==> src/rtl/vga_timing_pkg.sv <==
// Shared definitions for the VGA mode sequencer: mode codes, FSM state
// encoding and the per-mode timing table.
package vga_timing_pkg;

  localparam int TWIDTH = 12;

  localparam logic [1:0] MODE_640x480  = 2'd0;
  localparam logic [1:0] MODE_800x600  = 2'd1;
  localparam logic [1:0] MODE_1280x720 = 2'd2;
  localparam logic [1:0] MODE_RSVD     = 2'd3;

  typedef enum logic [1:0] {
    ST_RUN     = 2'd0,
    ST_PENDING = 2'd1,
    ST_APPLY   = 2'd2,
    ST_MUTE    = 2'd3
  } state_t;

  typedef struct packed {
    logic [TWIDTH-1:0] h_fp;
    logic [TWIDTH-1:0] h_sw;
    logic [TWIDTH-1:0] h_bp;
    logic [TWIDTH-1:0] h_act;
    logic [TWIDTH-1:0] v_fp;
    logic [TWIDTH-1:0] v_sw;
    logic [TWIDTH-1:0] v_bp;
    logic [TWIDTH-1:0] v_act;
  } timing_t;

  localparam timing_t TIMING_640x480 = '{
    h_fp: 12'd16,  h_sw: 12'd96,  h_bp: 12'd48,  h_act: 12'd640,
    v_fp: 12'd10,  v_sw: 12'd2,   v_bp: 12'd33,  v_act: 12'd480};

  localparam timing_t TIMING_800x600 = '{
    h_fp: 12'd40,  h_sw: 12'd128, h_bp: 12'd88,  h_act: 12'd800,
    v_fp: 12'd1,   v_sw: 12'd4,   v_bp: 12'd23,  v_act: 12'd600};

  localparam timing_t TIMING_1280x720 = '{
    h_fp: 12'd110, h_sw: 12'd40,  h_bp: 12'd220, h_act: 12'd1280,
    v_fp: 12'd5,   v_sw: 12'd5,   v_bp: 12'd20,  v_act: 12'd720};

  // Timing fields for a mode code; the reserved code returns all zeros.
  function automatic timing_t mode_timing(input logic [1:0] mode);
    timing_t t;
    case (mode)
      MODE_640x480:  t = TIMING_640x480;
      MODE_800x600:  t = TIMING_800x600;
      MODE_1280x720: t = TIMING_1280x720;
      default:       t = '0;
    endcase
    return t;
  endfunction

  function automatic logic mode_valid(input logic [1:0] mode);
    return mode != MODE_RSVD;
  endfunction

endpackage

==> src/rtl/vga_mode_rom.sv <==
// Combinational mode table: maps a 2-bit mode code to its eight timing
// fields and a flag saying whether the code names a real mode.
module vga_mode_rom
  import vga_timing_pkg::*;
(
  input  logic [1:0]        mode,
  output logic [TWIDTH-1:0] h_fp,
  output logic [TWIDTH-1:0] h_sw,
  output logic [TWIDTH-1:0] h_bp,
  output logic [TWIDTH-1:0] h_act,
  output logic [TWIDTH-1:0] v_fp,
  output logic [TWIDTH-1:0] v_sw,
  output logic [TWIDTH-1:0] v_bp,
  output logic [TWIDTH-1:0] v_act,
  output logic              valid
);

  timing_t t;

  assign t     = mode_timing(mode);
  assign h_fp  = t.h_fp;
  assign h_sw  = t.h_sw;
  assign h_bp  = t.h_bp;
  assign h_act = t.h_act;
  assign v_fp  = t.v_fp;
  assign v_sw  = t.v_sw;
  assign v_bp  = t.v_bp;
  assign v_act = t.v_act;
  assign valid = mode_valid(mode);

endmodule

==> src/rtl/vga_mode_sequencer.sv <==
// Holds the active video mode and sequences mode changes: a request waits
// for a frame boundary (or timeout), the generator is held in reset while
// new parameters settle, then video stays muted for a few frames.
module vga_mode_sequencer
  import vga_timing_pkg::*;
#(
  parameter logic [1:0]  RESET_MODE     = 2'd2,
  parameter int unsigned GEN_RST_CYCLES = 16,
  parameter int unsigned MUTE_FRAMES    = 2,
  parameter int unsigned TIMEOUT_CYCLES = 2000000
) (
  input  logic              clk_pixel,
  input  logic              rst_n,
  input  logic              req_valid,
  input  logic [1:0]        req_mode,
  output logic              req_ready,
  output logic              req_err,
  output logic              mode_done,
  output logic [1:0]        cur_mode,
  input  logic              frame_start,
  output logic              gen_run,
  output logic              video_mute,
  output logic [TWIDTH-1:0] h_fp,
  output logic [TWIDTH-1:0] h_sw,
  output logic [TWIDTH-1:0] h_bp,
  output logic [TWIDTH-1:0] h_act,
  output logic [TWIDTH-1:0] v_fp,
  output logic [TWIDTH-1:0] v_sw,
  output logic [TWIDTH-1:0] v_bp,
  output logic [TWIDTH-1:0] v_act
);

  state_t      state_q, state_d;
  logic [31:0] cnt_q, cnt_d, cnt_inc;
  logic [1:0]  cur_mode_q, cur_mode_d;
  logic [1:0]  pend_mode_q, pend_mode_d;
  timing_t     timing_q, timing_d;
  logic        gen_run_q, gen_run_d;
  logic        video_mute_q, video_mute_d;
  logic        req_ready_q, req_ready_d;
  logic        req_err_q, req_err_d;
  logic        mode_done_q, mode_done_d;

  // In RUN the table validates the incoming request; elsewhere it supplies
  // the timing of the pending mode for the load on entry to APPLY.
  logic [1:0] rom_mode;
  timing_t    rom_timing;
  logic       rom_valid;

  assign rom_mode = (state_q == ST_RUN) ? req_mode : pend_mode_q;

  vga_mode_rom u_rom (
    .mode  (rom_mode),
    .h_fp  (rom_timing.h_fp),
    .h_sw  (rom_timing.h_sw),
    .h_bp  (rom_timing.h_bp),
    .h_act (rom_timing.h_act),
    .v_fp  (rom_timing.v_fp),
    .v_sw  (rom_timing.v_sw),
    .v_bp  (rom_timing.v_bp),
    .v_act (rom_timing.v_act),
    .valid (rom_valid)
  );

  assign cnt_inc = (cnt_q == '1) ? cnt_q : cnt_q + 32'd1;

  // Next-state and next-output logic; the single counter clears on every state entry.
  always_comb begin
    state_d      = state_q;
    cnt_d        = cnt_q;
    cur_mode_d   = cur_mode_q;
    pend_mode_d  = pend_mode_q;
    timing_d     = timing_q;
    gen_run_d    = gen_run_q;
    video_mute_d = video_mute_q;
    req_ready_d  = req_ready_q;
    req_err_d    = 1'b0;
    mode_done_d  = 1'b0;
    case (state_q)
      ST_RUN: begin
        if (req_valid && req_ready_q) begin
          if (!rom_valid) begin
            req_err_d = 1'b1;
          end else if (req_mode == cur_mode_q) begin
            mode_done_d = 1'b1;
          end else begin
            pend_mode_d = req_mode;
            req_ready_d = 1'b0;
            cnt_d       = '0;
            state_d     = ST_PENDING;
          end
        end
      end
      ST_PENDING: begin
        if (frame_start || (cnt_q == TIMEOUT_CYCLES - 1)) begin
          cur_mode_d   = pend_mode_q;
          timing_d     = rom_timing;
          gen_run_d    = 1'b0;
          video_mute_d = 1'b1;
          cnt_d        = '0;
          state_d      = ST_APPLY;
        end else begin
          cnt_d = cnt_inc;
        end
      end
      ST_APPLY: begin
        if (cnt_q == GEN_RST_CYCLES - 1) begin
          gen_run_d = 1'b1;
          cnt_d     = '0;
          state_d   = ST_MUTE;
        end else begin
          cnt_d = cnt_inc;
        end
      end
      ST_MUTE: begin
        if (frame_start) begin
          if (cnt_q == MUTE_FRAMES - 1) begin
            video_mute_d = 1'b0;
            mode_done_d  = 1'b1;
            req_ready_d  = 1'b1;
            cnt_d        = '0;
            state_d      = ST_RUN;
          end else begin
            cnt_d = cnt_inc;
          end
        end
      end
      default: begin
        state_d = ST_APPLY;
        cnt_d   = '0;
      end
    endcase
  end

  // State and registered outputs; reset lands in APPLY with the reset mode loaded.
  always_ff @(posedge clk_pixel or negedge rst_n) begin
    if (!rst_n) begin
      state_q      <= ST_APPLY;
      cnt_q        <= '0;
      cur_mode_q   <= RESET_MODE;
      pend_mode_q  <= RESET_MODE;
      timing_q     <= mode_timing(RESET_MODE);
      gen_run_q    <= 1'b0;
      video_mute_q <= 1'b1;
      req_ready_q  <= 1'b0;
      req_err_q    <= 1'b0;
      mode_done_q  <= 1'b0;
    end else begin
      state_q      <= state_d;
      cnt_q        <= cnt_d;
      cur_mode_q   <= cur_mode_d;
      pend_mode_q  <= pend_mode_d;
      timing_q     <= timing_d;
      gen_run_q    <= gen_run_d;
      video_mute_q <= video_mute_d;
      req_ready_q  <= req_ready_d;
      req_err_q    <= req_err_d;
      mode_done_q  <= mode_done_d;
    end
  end

  assign req_ready  = req_ready_q;
  assign req_err    = req_err_q;
  assign mode_done  = mode_done_q;
  assign cur_mode   = cur_mode_q;
  assign gen_run    = gen_run_q;
  assign video_mute = video_mute_q;
  assign h_fp       = timing_q.h_fp;
  assign h_sw       = timing_q.h_sw;
  assign h_bp       = timing_q.h_bp;
  assign h_act      = timing_q.h_act;
  assign v_fp       = timing_q.v_fp;
  assign v_sw       = timing_q.v_sw;
  assign v_bp       = timing_q.v_bp;
  assign v_act      = timing_q.v_act;

endmodule

==> config.mk <==
export PLATFORM = asap7
export DESIGN_NAME = vga_mode_sequencer
export DESIGN_NICKNAME = d
export VERILOG_FILES = /design/src/rtl/vga_timing_pkg.sv /design/src/rtl/vga_mode_rom.sv /design/src/rtl/vga_mode_sequencer.sv
export SDC_FILE = /design/constraint.sdc
export NUM_CORES = 1
export LEC_CHECK = 0
export ABC_AREA = 0
export BUFFER_PORTS_ARGS = -buffer_cell BUFx2_ASAP7_75t_R
export CAP_MARGIN = 20
export CORE_MARGIN = 2
export CORE_UTILIZATION = 40
export CORNER = TC
export DETAILED_ROUTE_END_ITERATION = 7
export PLACE_DENSITY = 0.57
export SLEW_MARGIN = 20
export SYNTH_ARGS = -nofsm -noshare
export SYNTH_HDL_FRONTEND = slang
export SYNTH_HIERARCHICAL = 1
export SYNTH_MINIMUM_KEEP_SIZE = 0
export SYNTH_SLANG_ARGS = --single-unit
==> constraint.sdc <==
# times in ps, capacitances in fF
create_clock -name clk_pixel -period 470 [get_ports clk_pixel]
set_input_delay 117.5 -clock clk_pixel [delete_from_list [all_inputs] [get_ports clk_pixel]]
set_output_delay 117.5 -clock clk_pixel [all_outputs]
set_load 0.5 [all_outputs]
==> qor.yml, run 1 <==
timing:
  period_minus_slack_ps: 416
  setup-tns-final_ps: 0
  fin_worst_hold_slack_ps: 49.5
  grt_setup_unrepaired: "no"
  worst-slew-pin-transition_ps: 237
  timing.final.crit_share_pct: 88.4
  final-hold-violation-count: 0
  setup_viol_count_final: 0
  max_freq_mhz: 2410
  worst_slew_margin_relative_to_its_limit_pct: 25.8
  final_max_slew_viol_count: 0
  finClkSkew_ps: 6.43
global_routing:
  grt.total_usage_pct: 6.38
  grt_pass1_wl_um: 3450
  grt.overflow.total: 0
  grt_pass1_vias: 6284
  grt_start_max_net_pins: 99
synthesis:
  async_reset_ff_share_pct: 100
  synth.cell_area_um2: 107
  synth_seq_area_share_pct: 49.3
  combinational_family_with_the_most_area_after_synthesis: "simple AND/OR/NAND/NOR gates"
  synthXorXnorAreaFrac_pct: 1.36
  yosys_warnings: 33
  synth-seq-cells: 139
  synth-main-ff-cell: "DFFASRHQNx1"
  synth-compound-area-share_pct: 15.2
  yosys.area_share.simple_pct: 19.8
  avgSynthCellArea_um2: 0.134
  cells_taking_the_most_area_after_synthesis: "DFFASRHQNx1 (49%), BUFx2 (9.1%), AO21x1 (9.1%), AND3x1 (8.4%), INVx1 (4.5%)"
  yosys.area.top_type_share_pct: 49.3
  yosysUniqueCellTypes: 34
  synth.largest_area_cell: "DFFASRHQNx1"
  postSynthCellCount: 799
  synth_fa_ha_area_share_pct: 0
place:
  io_buffer_count: 108
  hpwl_um: 1480
  number_of_placed_instances_with_taps_included: 1104
  gp_congestion: 0.560
pwr:
  seq_power_share_pct: 40.7
  share_clk_of_total_power_pct: 29.5
  p_sw_share_pct: 32.6
  cellPowerDensity_nw_per_um2: 9370
  combinationalPowerShare_pct: 29.7
  ir_drop_worst_vdd_mv: 3.37
  p_int_uw: 782
  power_switching_uw: 379
  power_leakage_nw: 89.3
job:
  drv.max_cap_violation_count: 0
setup_path:
  worstSetupPathType: "register to register"
  critPathCaptureType: "register"
  critical_path_required_ps: 532
  crit_path_max_fanout: 8
  cp_cell_sequence: "OR4x1 > OR5x1 > OR3x1 > OR2x6 > OR5x1 > OAI21x1 > AND3x2"
  cpMostUsedCell: "OR5x1"
  ff2ff_setup_slack_ps: 54
  timing.critical_path.slowest_cell_delay_ps: 86
  arr_time_crit_path_ps: 478
  critPathSlowestCell: "DFFASRHQNx1"
  timing.critical_path.from_type: "register"
drt:
  postRouteWirelength_um: 2190
  dr_pass1_iterations: 3
  drt-vias-per-instance: 6.37
  num_vias: 7235
  ant_nets: 0
  drc_violations_left: 0
  route.m4.wl_um: 167
  wl_m2_um: 955
  detail_route.iter0.violations: 247
  wl_per_cell_um: 1.93
  dr.max_layer_used: "M5"
  wl_m3_um: 1020
cts:
  tritoncts_clock_tree: "built"
  clk-insertion-delay-late_ps: 85
  cts.root.buffer_cell: "BUFx4"
  max-clock-path-buffers: 2
  htreeDepth: 4
  clock_sinks: 139
  post_cts.resized_instances: 0
  cts_buffers: 17
  cts_post_setup_buffers_inserted: 0
  cts_hold_repair_buffers: 0
  clock_pin_slew_worst_setup_and_hold_paths_ps: 18
die:
  initial_utilization_pct: 41.3
  row_count: 59
  fp.coreArea_um2: 259
  die-height_um: 20.4
  die_area_um2: 414
  floorplan.die.width_um: 20.4
  top_level_ports: 109
finish:
  areaGrowthSynthToFinish_pct: 15.9
  layout.nets: 1011
  layout-drive-gt1-share_pct: 22.8
  antenna_cells_inserted: 0
  seq_area_um2: 52.7
  fillerInstances: 1454
  layout.cells.non_filler: 1135
  multi_input_comb_area_um2: 38.9
worst_hold_path:
  worstHoldPathType: "input pin to asynchronous set/reset pin"
run_status:
  run_status: "complete, no violations"
-- path summary, 6_finish.rpt --
check | cells past startpoint | endpoint | start
setup reg to reg | 7 | cnt_q[25] | cnt_q[8]
setup / recovery | 7 | cnt_q[25] | cnt_q[8]
hold / removal | 1 | cur_mode[0] | rst_n
max in group asynchronous | 2 | h_fp[1] | rst_n
hold reg to reg | 1 | gen_run | gen_run
min in group clk_pixel | 2 | pend_mode_q[0] | req_mode[0]
-- worst max-delay path: cells and delay by family, from the launching register on --
kind / cells / cell delay (ps)
AOI/OAI and AO/OA: 1 / 18
DFF: 1 / 86
and+or+nand+nor: 6 / 288
-- routing by layer --
metal | up-vias | track usage (%)
M4 | 69 | 2.14
M1 | 2769 | -
M7 | - | 0
M6 | 0 | 0
M2 | 4073 | 15.8
M3 | 324 | 12.1
M5 | 0 | 1.28
-- metrics by stage --
stage          worst slack, ps  util (%)  power [mW]  cell area [µm²]
6_report                  54.4      47.9        1.16              124
5_1_grt                   44.2      47.9        1.21              124
4_1_cts                   54.9      47.9        1.17              124
3_5_place_dp              46.7      45.9       0.831              119
3_3_place_gp              49.9      45.9       0.829              119
2_1_floorplan             46.1         -       0.724              115
-- power by group through the flow --
stage / clock [mW] / sequential, mW / combinational [mW]
2_1_floorplan: 0 / 0.467 / 0.257
3_3_place_gp: 0 / 0.480 / 0.349
3_5_place_dp: 0 / 0.480 / 0.351
4_1_cts: 0.348 / 0.474 / 0.352
5_1_grt: 0.360 / 0.480 / 0.370
6_report: 0.343 / 0.473 / 0.345
-- Yosys cell counts, types with 2 or more instances --
cell type,count
AND4x1,15
AO21x1,111
DFFASRHQNx1,139
OR5x1,4
BUFx2,134
NOR3x1,2
BUFx3,3
AND5x1,4
XOR2x2,7
OAI21x1,18
INVx1,110
OR2x2,9
BUFx6f,2
NOR2x1,10
OR3x1,27
AND3x1,103
AOI22x1,3
INVx4,2
AND3x2,2
AND2x2,15
NAND2x1,16
AOI21x1,8
AND2x4,2
OA21x2,26
OR4x1,18
-- sequential cells by signal (all words and copies together), names as in the netlist --
signal	cells
video_mute	1
req_err	1
v_bp	12
v_act	12
cnt_q	32
gen_run	1
req_ready	1
h_act	12
mode_done	1
h_fp	12
v_sw	12
h_sw	12
v_fp	12
pend_mode_q	2
h_bp	12
cur_mode	2
state_q	2
-- placed cells by master (no fill, tap or decap), types with 2 or more instances in the layout --
cell type    Yosys  layout
AND2x2          15      15
AND2x4           2       2
AND3x1         103     103
AND3x2           2       2
AND4x1          15      15
AND5x1           4       4
AO21x1         111     110
AOI21x1          8       8
AOI22x1          3       3
BUFx10           0      19
BUFx2          134     108
BUFx3            3      21
BUFx4            0       2
BUFx6f           2       4
DFFASRHQNx1    139     139
INVx1          110     110
INVx4            2       5
INVx5            0       2
INVx6            0       4
NAND2x1         16      16
NOR2x1          10      10
NOR3x1           2       2
OA21x2          26      26
OAI21x1         18      18
OR2x2            9       9
OR3x1           27      27
OR4x1           18      18
OR5x1            4       4
TIEHIx1          1     139
TIELOx1          1      56
XOR2x2           7       7
-- cell type report --
cell class	instances	share of cell area (%)
clock buffer	21	3.27
tie	195	6.88
timing repair buffer	133	8.33
clock inverter	10	0.812
tap	118	2.78
inverter	112	4.02
sequential	139	42.5
multi-input combinational	407	31.4
-- cell families after synthesis --
family                 count (synthesis)
AO/OA/AOI/OAI                        169
other                                  2
buffers and inverters                251
AND/OR/NAND/NOR                      229
XOR/XNOR                               9
flip-flops                           139
Power figures use the tool's default switching activity.
==> inputs of run 2 (changes only) <==
ABC_AREA = 1   (was 0)
PLACE_DENSITY = 0.56   (was 0.57)
==> run 2 against run 1 <==
Compared with the run above:
- sequential share of layout area decreased by 3.3 points
- via count up 0.22%
- combinational power grew 120%
- final cell count increased by 11%
- maximum frequency grew 10%
- utilization decreased by 1.9 points
- die area rose by 9.1%
- global-route usage shrank 0.35 points
- critical path type unchanged
- critical endpoint is now cnt_q[30]
==> qor.yml, run 2 <==
finish:
  mostFrequentLayoutCells: "NOR2x1 (181), INVx1 (145), DFFASRHQNx1 (139), TIEHIx1 (139), BUFx2 (109)"
  most_frequent_standard_cell_in_the_layout_excluding_fill_and_tap_cells: "NOR2x1"
  layout.nets: 1128  # +12%
  fillerInstances: 1628  # +12%
  largest_register: "cnt_q"
  antenna_cells_inserted: 0  # unchanged
  layout-drive-gt1-share_pct: 21.5  # -1.3 points
  areaGrowthSynthToFinish_pct: 12.6
  number_of_flip_flops_in_the_largest_register: 32  # unchanged
setup_path:
  worstSetupPathType: "register to register"
  critPathCaptureType: "register"
  crit_path_max_fanout: 9  # +1
  critical_path_required_ps: 532  # about the same
  arr_time_crit_path_ps: 438  # -40 ps
  timing.critical_path.from_type: "register"
  ff2ff_setup_slack_ps: 94  # +39 ps
worst_hold_path:
  worstHoldPathType: "input pin to register"
cts:
  clock_sinks: 139  # unchanged
  clk-insertion-delay-late_ps: 84  # about the same
  clock_pin_slew_worst_setup_and_hold_paths_ps: 15  # -3 ps
  max-clock-path-buffers: 2  # unchanged
  cts_post_setup_buffers_inserted: 0  # unchanged
  htreeDepth: 4  # unchanged
  tritoncts_clock_tree: "built"
  cts_hold_repair_buffers: 0  # unchanged
  post_cts.resized_instances: 0  # unchanged
  cts_buffers: 17  # unchanged
  cts.root.buffer_cell: "BUFx4"
synthesis:
  synth.cell_area_um2: 119  # +11%
  synth-main-ff-cell: "DFFASRHQNx1"
  async_reset_ff_share_pct: 100  # unchanged
  cells_taking_the_most_area_after_synthesis: "DFFASRHQNx1 (44%), NOR2x1 (13%), BUFx2 (5.9%), AO21x1 (5.9%), INVx1 (5.3%)"
  avgSynthCellArea_um2: 0.130  # -2.9%
  postSynthCellCount: 917  # +15%
  synth.largest_area_cell: "DFFASRHQNx1"
  synthMostInstantiatedCell: "NOR2x1"
  synth-seq-cells: 139  # unchanged
  synth_commonest_cells: "NOR2x1 (181), INVx1 (145), DFFASRHQNx1 (139)"
  yosysUniqueCellTypes: 36  # +5.9%
  synth_seq_area_share_pct: 44.2  # -5.0 points
  yosys_warnings: 33  # unchanged
  yosys.area.top_type_share_pct: 44.2  # -5.0 points
drt:
  num_vias: 7251  # +0.22%
  dr_pass1_iterations: 3  # unchanged
  drt-vias-per-instance: 5.76  # -9.6%
  postRouteWirelength_um: 2210  # +1.1%
  wl_m3_um: 1010  # -1.1%
  route.m4.wl_um: 136  # -19%
  ant_nets: 0  # unchanged
  wl_per_cell_um: 1.76  # -8.7%
  drc_violations_left: 0  # unchanged
  wl_m2_um: 1000  # +4.8%
  detail_route.iter0.violations: 141  # -43%
global_routing:
  grt.overflow.total: 0  # unchanged
  grt_pass1_vias: 6485  # +3.2%
  grt_busiest_layer: "M2"
  grt_util_m4_pct: 1.86  # -0.28 points
  grt.total_usage_pct: 6.03  # -0.35 points
  grt.m3_usage_pct: 11.1  # -0.98 points
  grt_pass1_wl_um: 3540  # +2.7%
  m2_usage_pct: 15.1  # -0.75 points
  grt_start_max_net_pins: 76  # -23%
job:
  drv.max_cap_violation_count: 0  # unchanged
die:
  floorplan.die.width_um: 21.3  # +4.5%
  fp.coreArea_um2: 292  # +13%
  row_count: 63  # +6.8%
  die-height_um: 21.3  # +4.5%
  die_area_um2: 452  # +9.1%
  initial_utilization_pct: 40.8  # -0.51 points
  top_level_ports: 109  # unchanged
pwr:
  power_leakage_nw: 88.8  # -0.61%
  ir_drop_worst_vdd_mv: 4.46  # +32%
  cellPowerDensity_nw_per_um2: 12300  # +32%
timing:
  final-hold-violation-count: 0  # unchanged
  worst-slew-pin-transition_ps: 227  # -10.1 ps
  timing.final.crit_share_pct: 80.1  # -8.4 points
  final_max_slew_viol_count: 0  # unchanged
  fin_worst_hold_slack_ps: 59.3  # +9.81 ps
  worst_slew_margin_relative_to_its_limit_pct: 29.0  # +3.2 points
  setup-tns-final_ps: 0  # unchanged
  setup_viol_count_final: 0  # unchanged
  period_minus_slack_ps: 376  # -39.3 ps
  max_freq_mhz: 2660  # +10%
  grt_setup_unrepaired: "no"
  finClkSkew_ps: 5.96  # -0.470 ps
run_status:
  run_status: "complete, no violations"
place:
  hpwl_um: 1650  # +12%
  gp_congestion: 0.553  # -1.3%
  io_buffer_count: 108  # unchanged
-- run 2: report_power, final --
part	switching (mW)	internal (mW)
sequential	0.0975	0.485
clock	0.134	0.196
combinational	0.398	0.346
total	0.629	1.03
-- run 2: per-stage QoR --
stage	area, µm²	total power [mW]	std cells	util [%]	worst slack, ps
final	134	1.66	1258	46.0	93.7
after global routing	134	1.74	1258	46.0	76.7
after CTS	134	1.68	1258	46.0	93.2
after detailed placement	129	1.35	1229	44.3	57.2
after global placement	129	1.35	1229	44.3	59.3
after floorplan	128	1.24	1110	-	81.4
-- run 2: final timing paths --
check	end	from	depth (start not counted)
worst max-delay path	cnt_q[30]	state_q[1]	10
worst min-delay path	pend_mode_q[0]	req_mode[0]	2
worst max register to register	cnt_q[30]	state_q[1]	10
worst min register to register	req_ready	req_ready	1
max in group asynchronous	cnt_q[6]	rst_n	2
min in group asynchronous	h_sw[9]	rst_n	1
-- run 2: worst max-delay path, cell delays in order (launching register included) --
cell         delay, ps
DFFASRHQNx1         87
NAND2x1             46
AO21x1              32
NAND2x1             20
OAI21x1             19
AOI21x1             36
INVx1               30
NOR2x1              16
NAND2x1             15
XNOR2x2             37
NOR2x1              11
-- run 2: routing by layer --
layer / up-vias / part of all wire (%)
M1: 2910 / -
M2: 3981 / 45
M3: 286 / 46
M4: 74 / 6.1
M5: 0 / 3.0
M6: 0 / 0
M7: - / 0
-- run 2: kinds of logic (layout without fill, tap and decap cells) --
| kind of cell | after synthesis | count (layout) | synth area share (%) |
|---|---|---|---|
| flip-flops | 139 | 139 | 44.2 |
| XOR/XNOR | 12 | 12 | 1.63 |
| AND/OR/NAND/NOR | 313 | 313 | 23.9 |
| other | 2 | 195 | 0.0734 |
| buffers and inverters | 279 | 301 | 15.3 |
| AO/OA/AOI/OAI | 172 | 172 | 14.9 |
-- run 2: area by class of cell --
| cell class | instances | area, µm² | share of cell area [%] |
|---|---|---|---|
| sequential | 139 | 52.7 | 39.3 |
| multi-input combinational | 497 | 48.2 | 35.9 |
| tie | 195 | 8.53 | 6.35 |
| timing repair buffer | 124 | 9.71 | 7.23 |
| clock buffer | 24 | 4.45 | 3.31 |
| clock inverter | 5 | 0.408 | 0.304 |
| inverter | 148 | 6.59 | 4.91 |
| tap | 126 | 3.67 | 2.74 |
==> inputs of run 3 (changes only) <==
ABC_AREA = 0   (was 1)
PLACE_DENSITY = 0.57   (was 0.56)
clock period = 360 ps   (was 470 ps; I/O delays follow)
==> run 3 against run 2 <==
Compared with the run above:
- the flow now finishes with violations (setup timing)
- first-iteration DRC count rose by 25%
- critical path depth rose by 1
- clock skew rose by 0.63 ps
- sequential power rose by 1%
- total power fell by 4.2%
- critical endpoint is now cnt_q[28]
- count of clock-buffer cells in the layout fell by 5
- routed wire length rose by 2.1%
==> qor.yml, run 3 (synthesized netlist as in run 1, its figures left out) <==
run_status:
  run_status: "finished, violations left"
  failing_checks: "setup timing"
die:
  row_count: 59  # -6.3%
  top_level_ports: 109  # unchanged
  fp.coreArea_um2: 259  # -11%
  floorplan.die.width_um: 20.4  # -4.3%
  initial_utilization_pct: 41.3  # +0.51 points
  die-height_um: 20.4  # -4.3%
  die_area_um2: 414  # -8.4%
setup_path:
  crit_path_max_fanout: 8  # -1
  worstReg2RegStart: "state_q[0]"
  ff2ff_setup_slack_ps: -2  # -95 ps
  timing.critical_path.from_type: "register"
  regToRegEndpoint: "cnt_q[28]"
  critical_path_required_ps: 424  # -108 ps
  reg2reg_depth: 11  # +1
  worstSetupPathType: "register to register"
  cp-startpoint: "state_q[0]"
  critPathCaptureType: "register"
  worst_setup_path_endpoint: "cnt_q[28]"
  arr_time_crit_path_ps: 426  # -12 ps
finish:
  layout-drive-gt1-share_pct: 27.1  # +5.6 points
  fillerInstances: 1412  # -13%
  antenna_cells_inserted: 0  # unchanged
  layout.cells.non_filler: 1188  # -5.6%
  largest_register: "cnt_q"
  final_cell_area_um2: 131  # -2.3%
  number_of_flip_flops_in_the_largest_register: 32  # unchanged
  finish.utilization_pct: 50.7  # +4.7 points
  areaGrowthSynthToFinish_pct: 22.6
  mostFrequentLayoutCells: "DFFASRHQNx1 (139), TIEHIx1 (139), INVx1 (110)"
  layout.nets: 1063  # -5.8%
place:
  gp_congestion: 0.554  # about the same
  hpwl_um: 1600  # -3.2%
  place_area_um2: 124  # -4.5%
  pre_cts_ws_ps: -23.1  # -80.4 ps
  io_buffer_count: 108  # unchanged
  number_of_placed_instances_with_taps_included: 1149  # -6.5%
drt:
  drc_violations_left: 0  # unchanged
  ant_nets: 0  # unchanged
  dr_pass1_iterations: 3  # unchanged
  num_vias: 7467  # +3.0%
  drt-vias-per-instance: 6.29  # +9.0%
  postRouteWirelength_um: 2260  # +2.1%
  wl_per_cell_um: 1.90  # +8.1%
  detail_route.iter0.violations: 176  # +25%
timing:
  period_minus_slack_ps: 362  # -14.6 ps
  final-hold-violation-count: 0  # unchanged
  grt_setup_unrepaired: "yes"
  worst_slack_ps: -1.72  # -95.4 ps
  finClkSkew_ps: 6.59  # +0.634 ps
  setup_viol_count_final: 2  # +2
  worst_slew_margin_relative_to_its_limit_pct: 62.2  # +33 points
  final_max_slew_viol_count: 0  # unchanged
  worst-slew-pin-transition_ps: 121  # -106 ps
  timing.final.crit_share_pct: 100  # +20 points
  max_freq_mhz: 2760  # +4.0%
cts:
  clk-insertion-delay-late_ps: 85  # about the same
  clock_pin_slew_worst_setup_and_hold_paths_ps: 18  # +3 ps
  max-clock-path-buffers: 2  # unchanged
  htreeDepth: 4  # unchanged
  tritoncts_clock_tree: "built"
  clock_sinks: 139  # unchanged
  cts_buffers: 17  # unchanged
  cts.root.buffer_cell: "BUFx4"
global_routing:
  grt_start_max_net_pins: 72  # -5.3%
  grt_pass1_wl_um: 3530  # -0.17%
  grt.overflow.total: 0  # unchanged
  grt.total_usage_pct: 6.55  # +0.52 points
  grt_pass1_vias: 6593  # +1.7%
pwr:
  cellPowerDensity_nw_per_um2: 12100  # -2.0%
  ir_drop_worst_vdd_mv: 4.68  # +5.0%
  power_leakage_nw: 99.3  # +12%
  power.total_mw: 1.59  # -4.2%
job:
  drv.max_cap_violation_count: 0  # unchanged
worst_hold_path:
  worstHoldPathType: "input pin to asynchronous set/reset pin"
-- run 3: changes by cell type in the layout (fill, tap and decap cells not counted), moves of 16 or more --
cell     delta
AND3x1     +95
AO21x1     +29
AO21x2     -28
BUFx3      +54
INVx1      -35
NAND2x1    -58
NOR2x1    -171
OA21x2     +19
OAI22x1    -16
OR3x1      +22
OR4x1      +17
-- run 3: final cells by class --
type                            count  area (µm²)  share of cell area (%)
Multi-Input combinational cell    407        39.3                    29.9
Clock buffer                       19        3.75                    2.86
Tie cell                          195        8.53                    6.50
Timing Repair Buffer              185        15.4                    11.7
Sequential cell                   139        52.7                    40.2
Tap cell                          118        3.44                    2.62
Inverter                          112        4.99                    3.80
Clock inverter                     13        3.09                    2.36
-- run 3: repair_timing --
action,CTS,global route
setup buffers,5,2
pin swaps,8,4
cloned,0,1
endpoints found under the setup margin,21,15
hold buffers,0,0
gates resized for setup,1,3
-- run 3: layer usage --
metal | track usage, % | vias to the layer above | share of wire, % | wire length [µm]
M7 | 0 | - | 0 | 0
M6 | 0 | 0 | 0 | 0
M5 | 1.42 | 0 | 2.4 | 55
M4 | 1.92 | 74 | 7.7 | 174
M3 | 12.5 | 367 | 47 | 1060
M2 | 16.3 | 4154 | 43 | 964
M1 | - | 2872 | - | -
-- run 3: stage by stage --
| stage | TNS [ps] | hold WS (ps) |
|---|---|---|
| floorplan | -145 | 58.0 |
| global placement | -227 | 60.7 |
| detailed placement | -275 | 60.4 |
| CTS | -9.02 | 20.3 |
| global route | -94.2 | 13.1 |
| finish | -3.13 | 16.6 |
-- run 3: how the worst min path moves through the flow --
stage                            to  slack [ps]
after floorplan           req_ready          58
after global placement      gen_run          61
after detailed placement  req_ready          60
after CTS                 mode_done          20
after global routing       h_act[4]          13
final                      h_act[4]          17
-- run 3: critical path: stages, from the launching register on --
cell	delay, ps
DFFASRHQNx1	71
NAND2x2	25
NAND2x1	11
OA21x2	22
NAND2x2	14
AND3x1	24
AO21x1	25
OAI21x1	18
BUFx6f	23
OR5x1	58
OAI21x1	17
AND3x2	29
-- run 3: where the power goes --
part	total, mW	switching, mW	internal, mW
logic	0.537	0.253	0.284
registers	0.590	0.0556	0.534
clock network	0.460	0.220	0.240
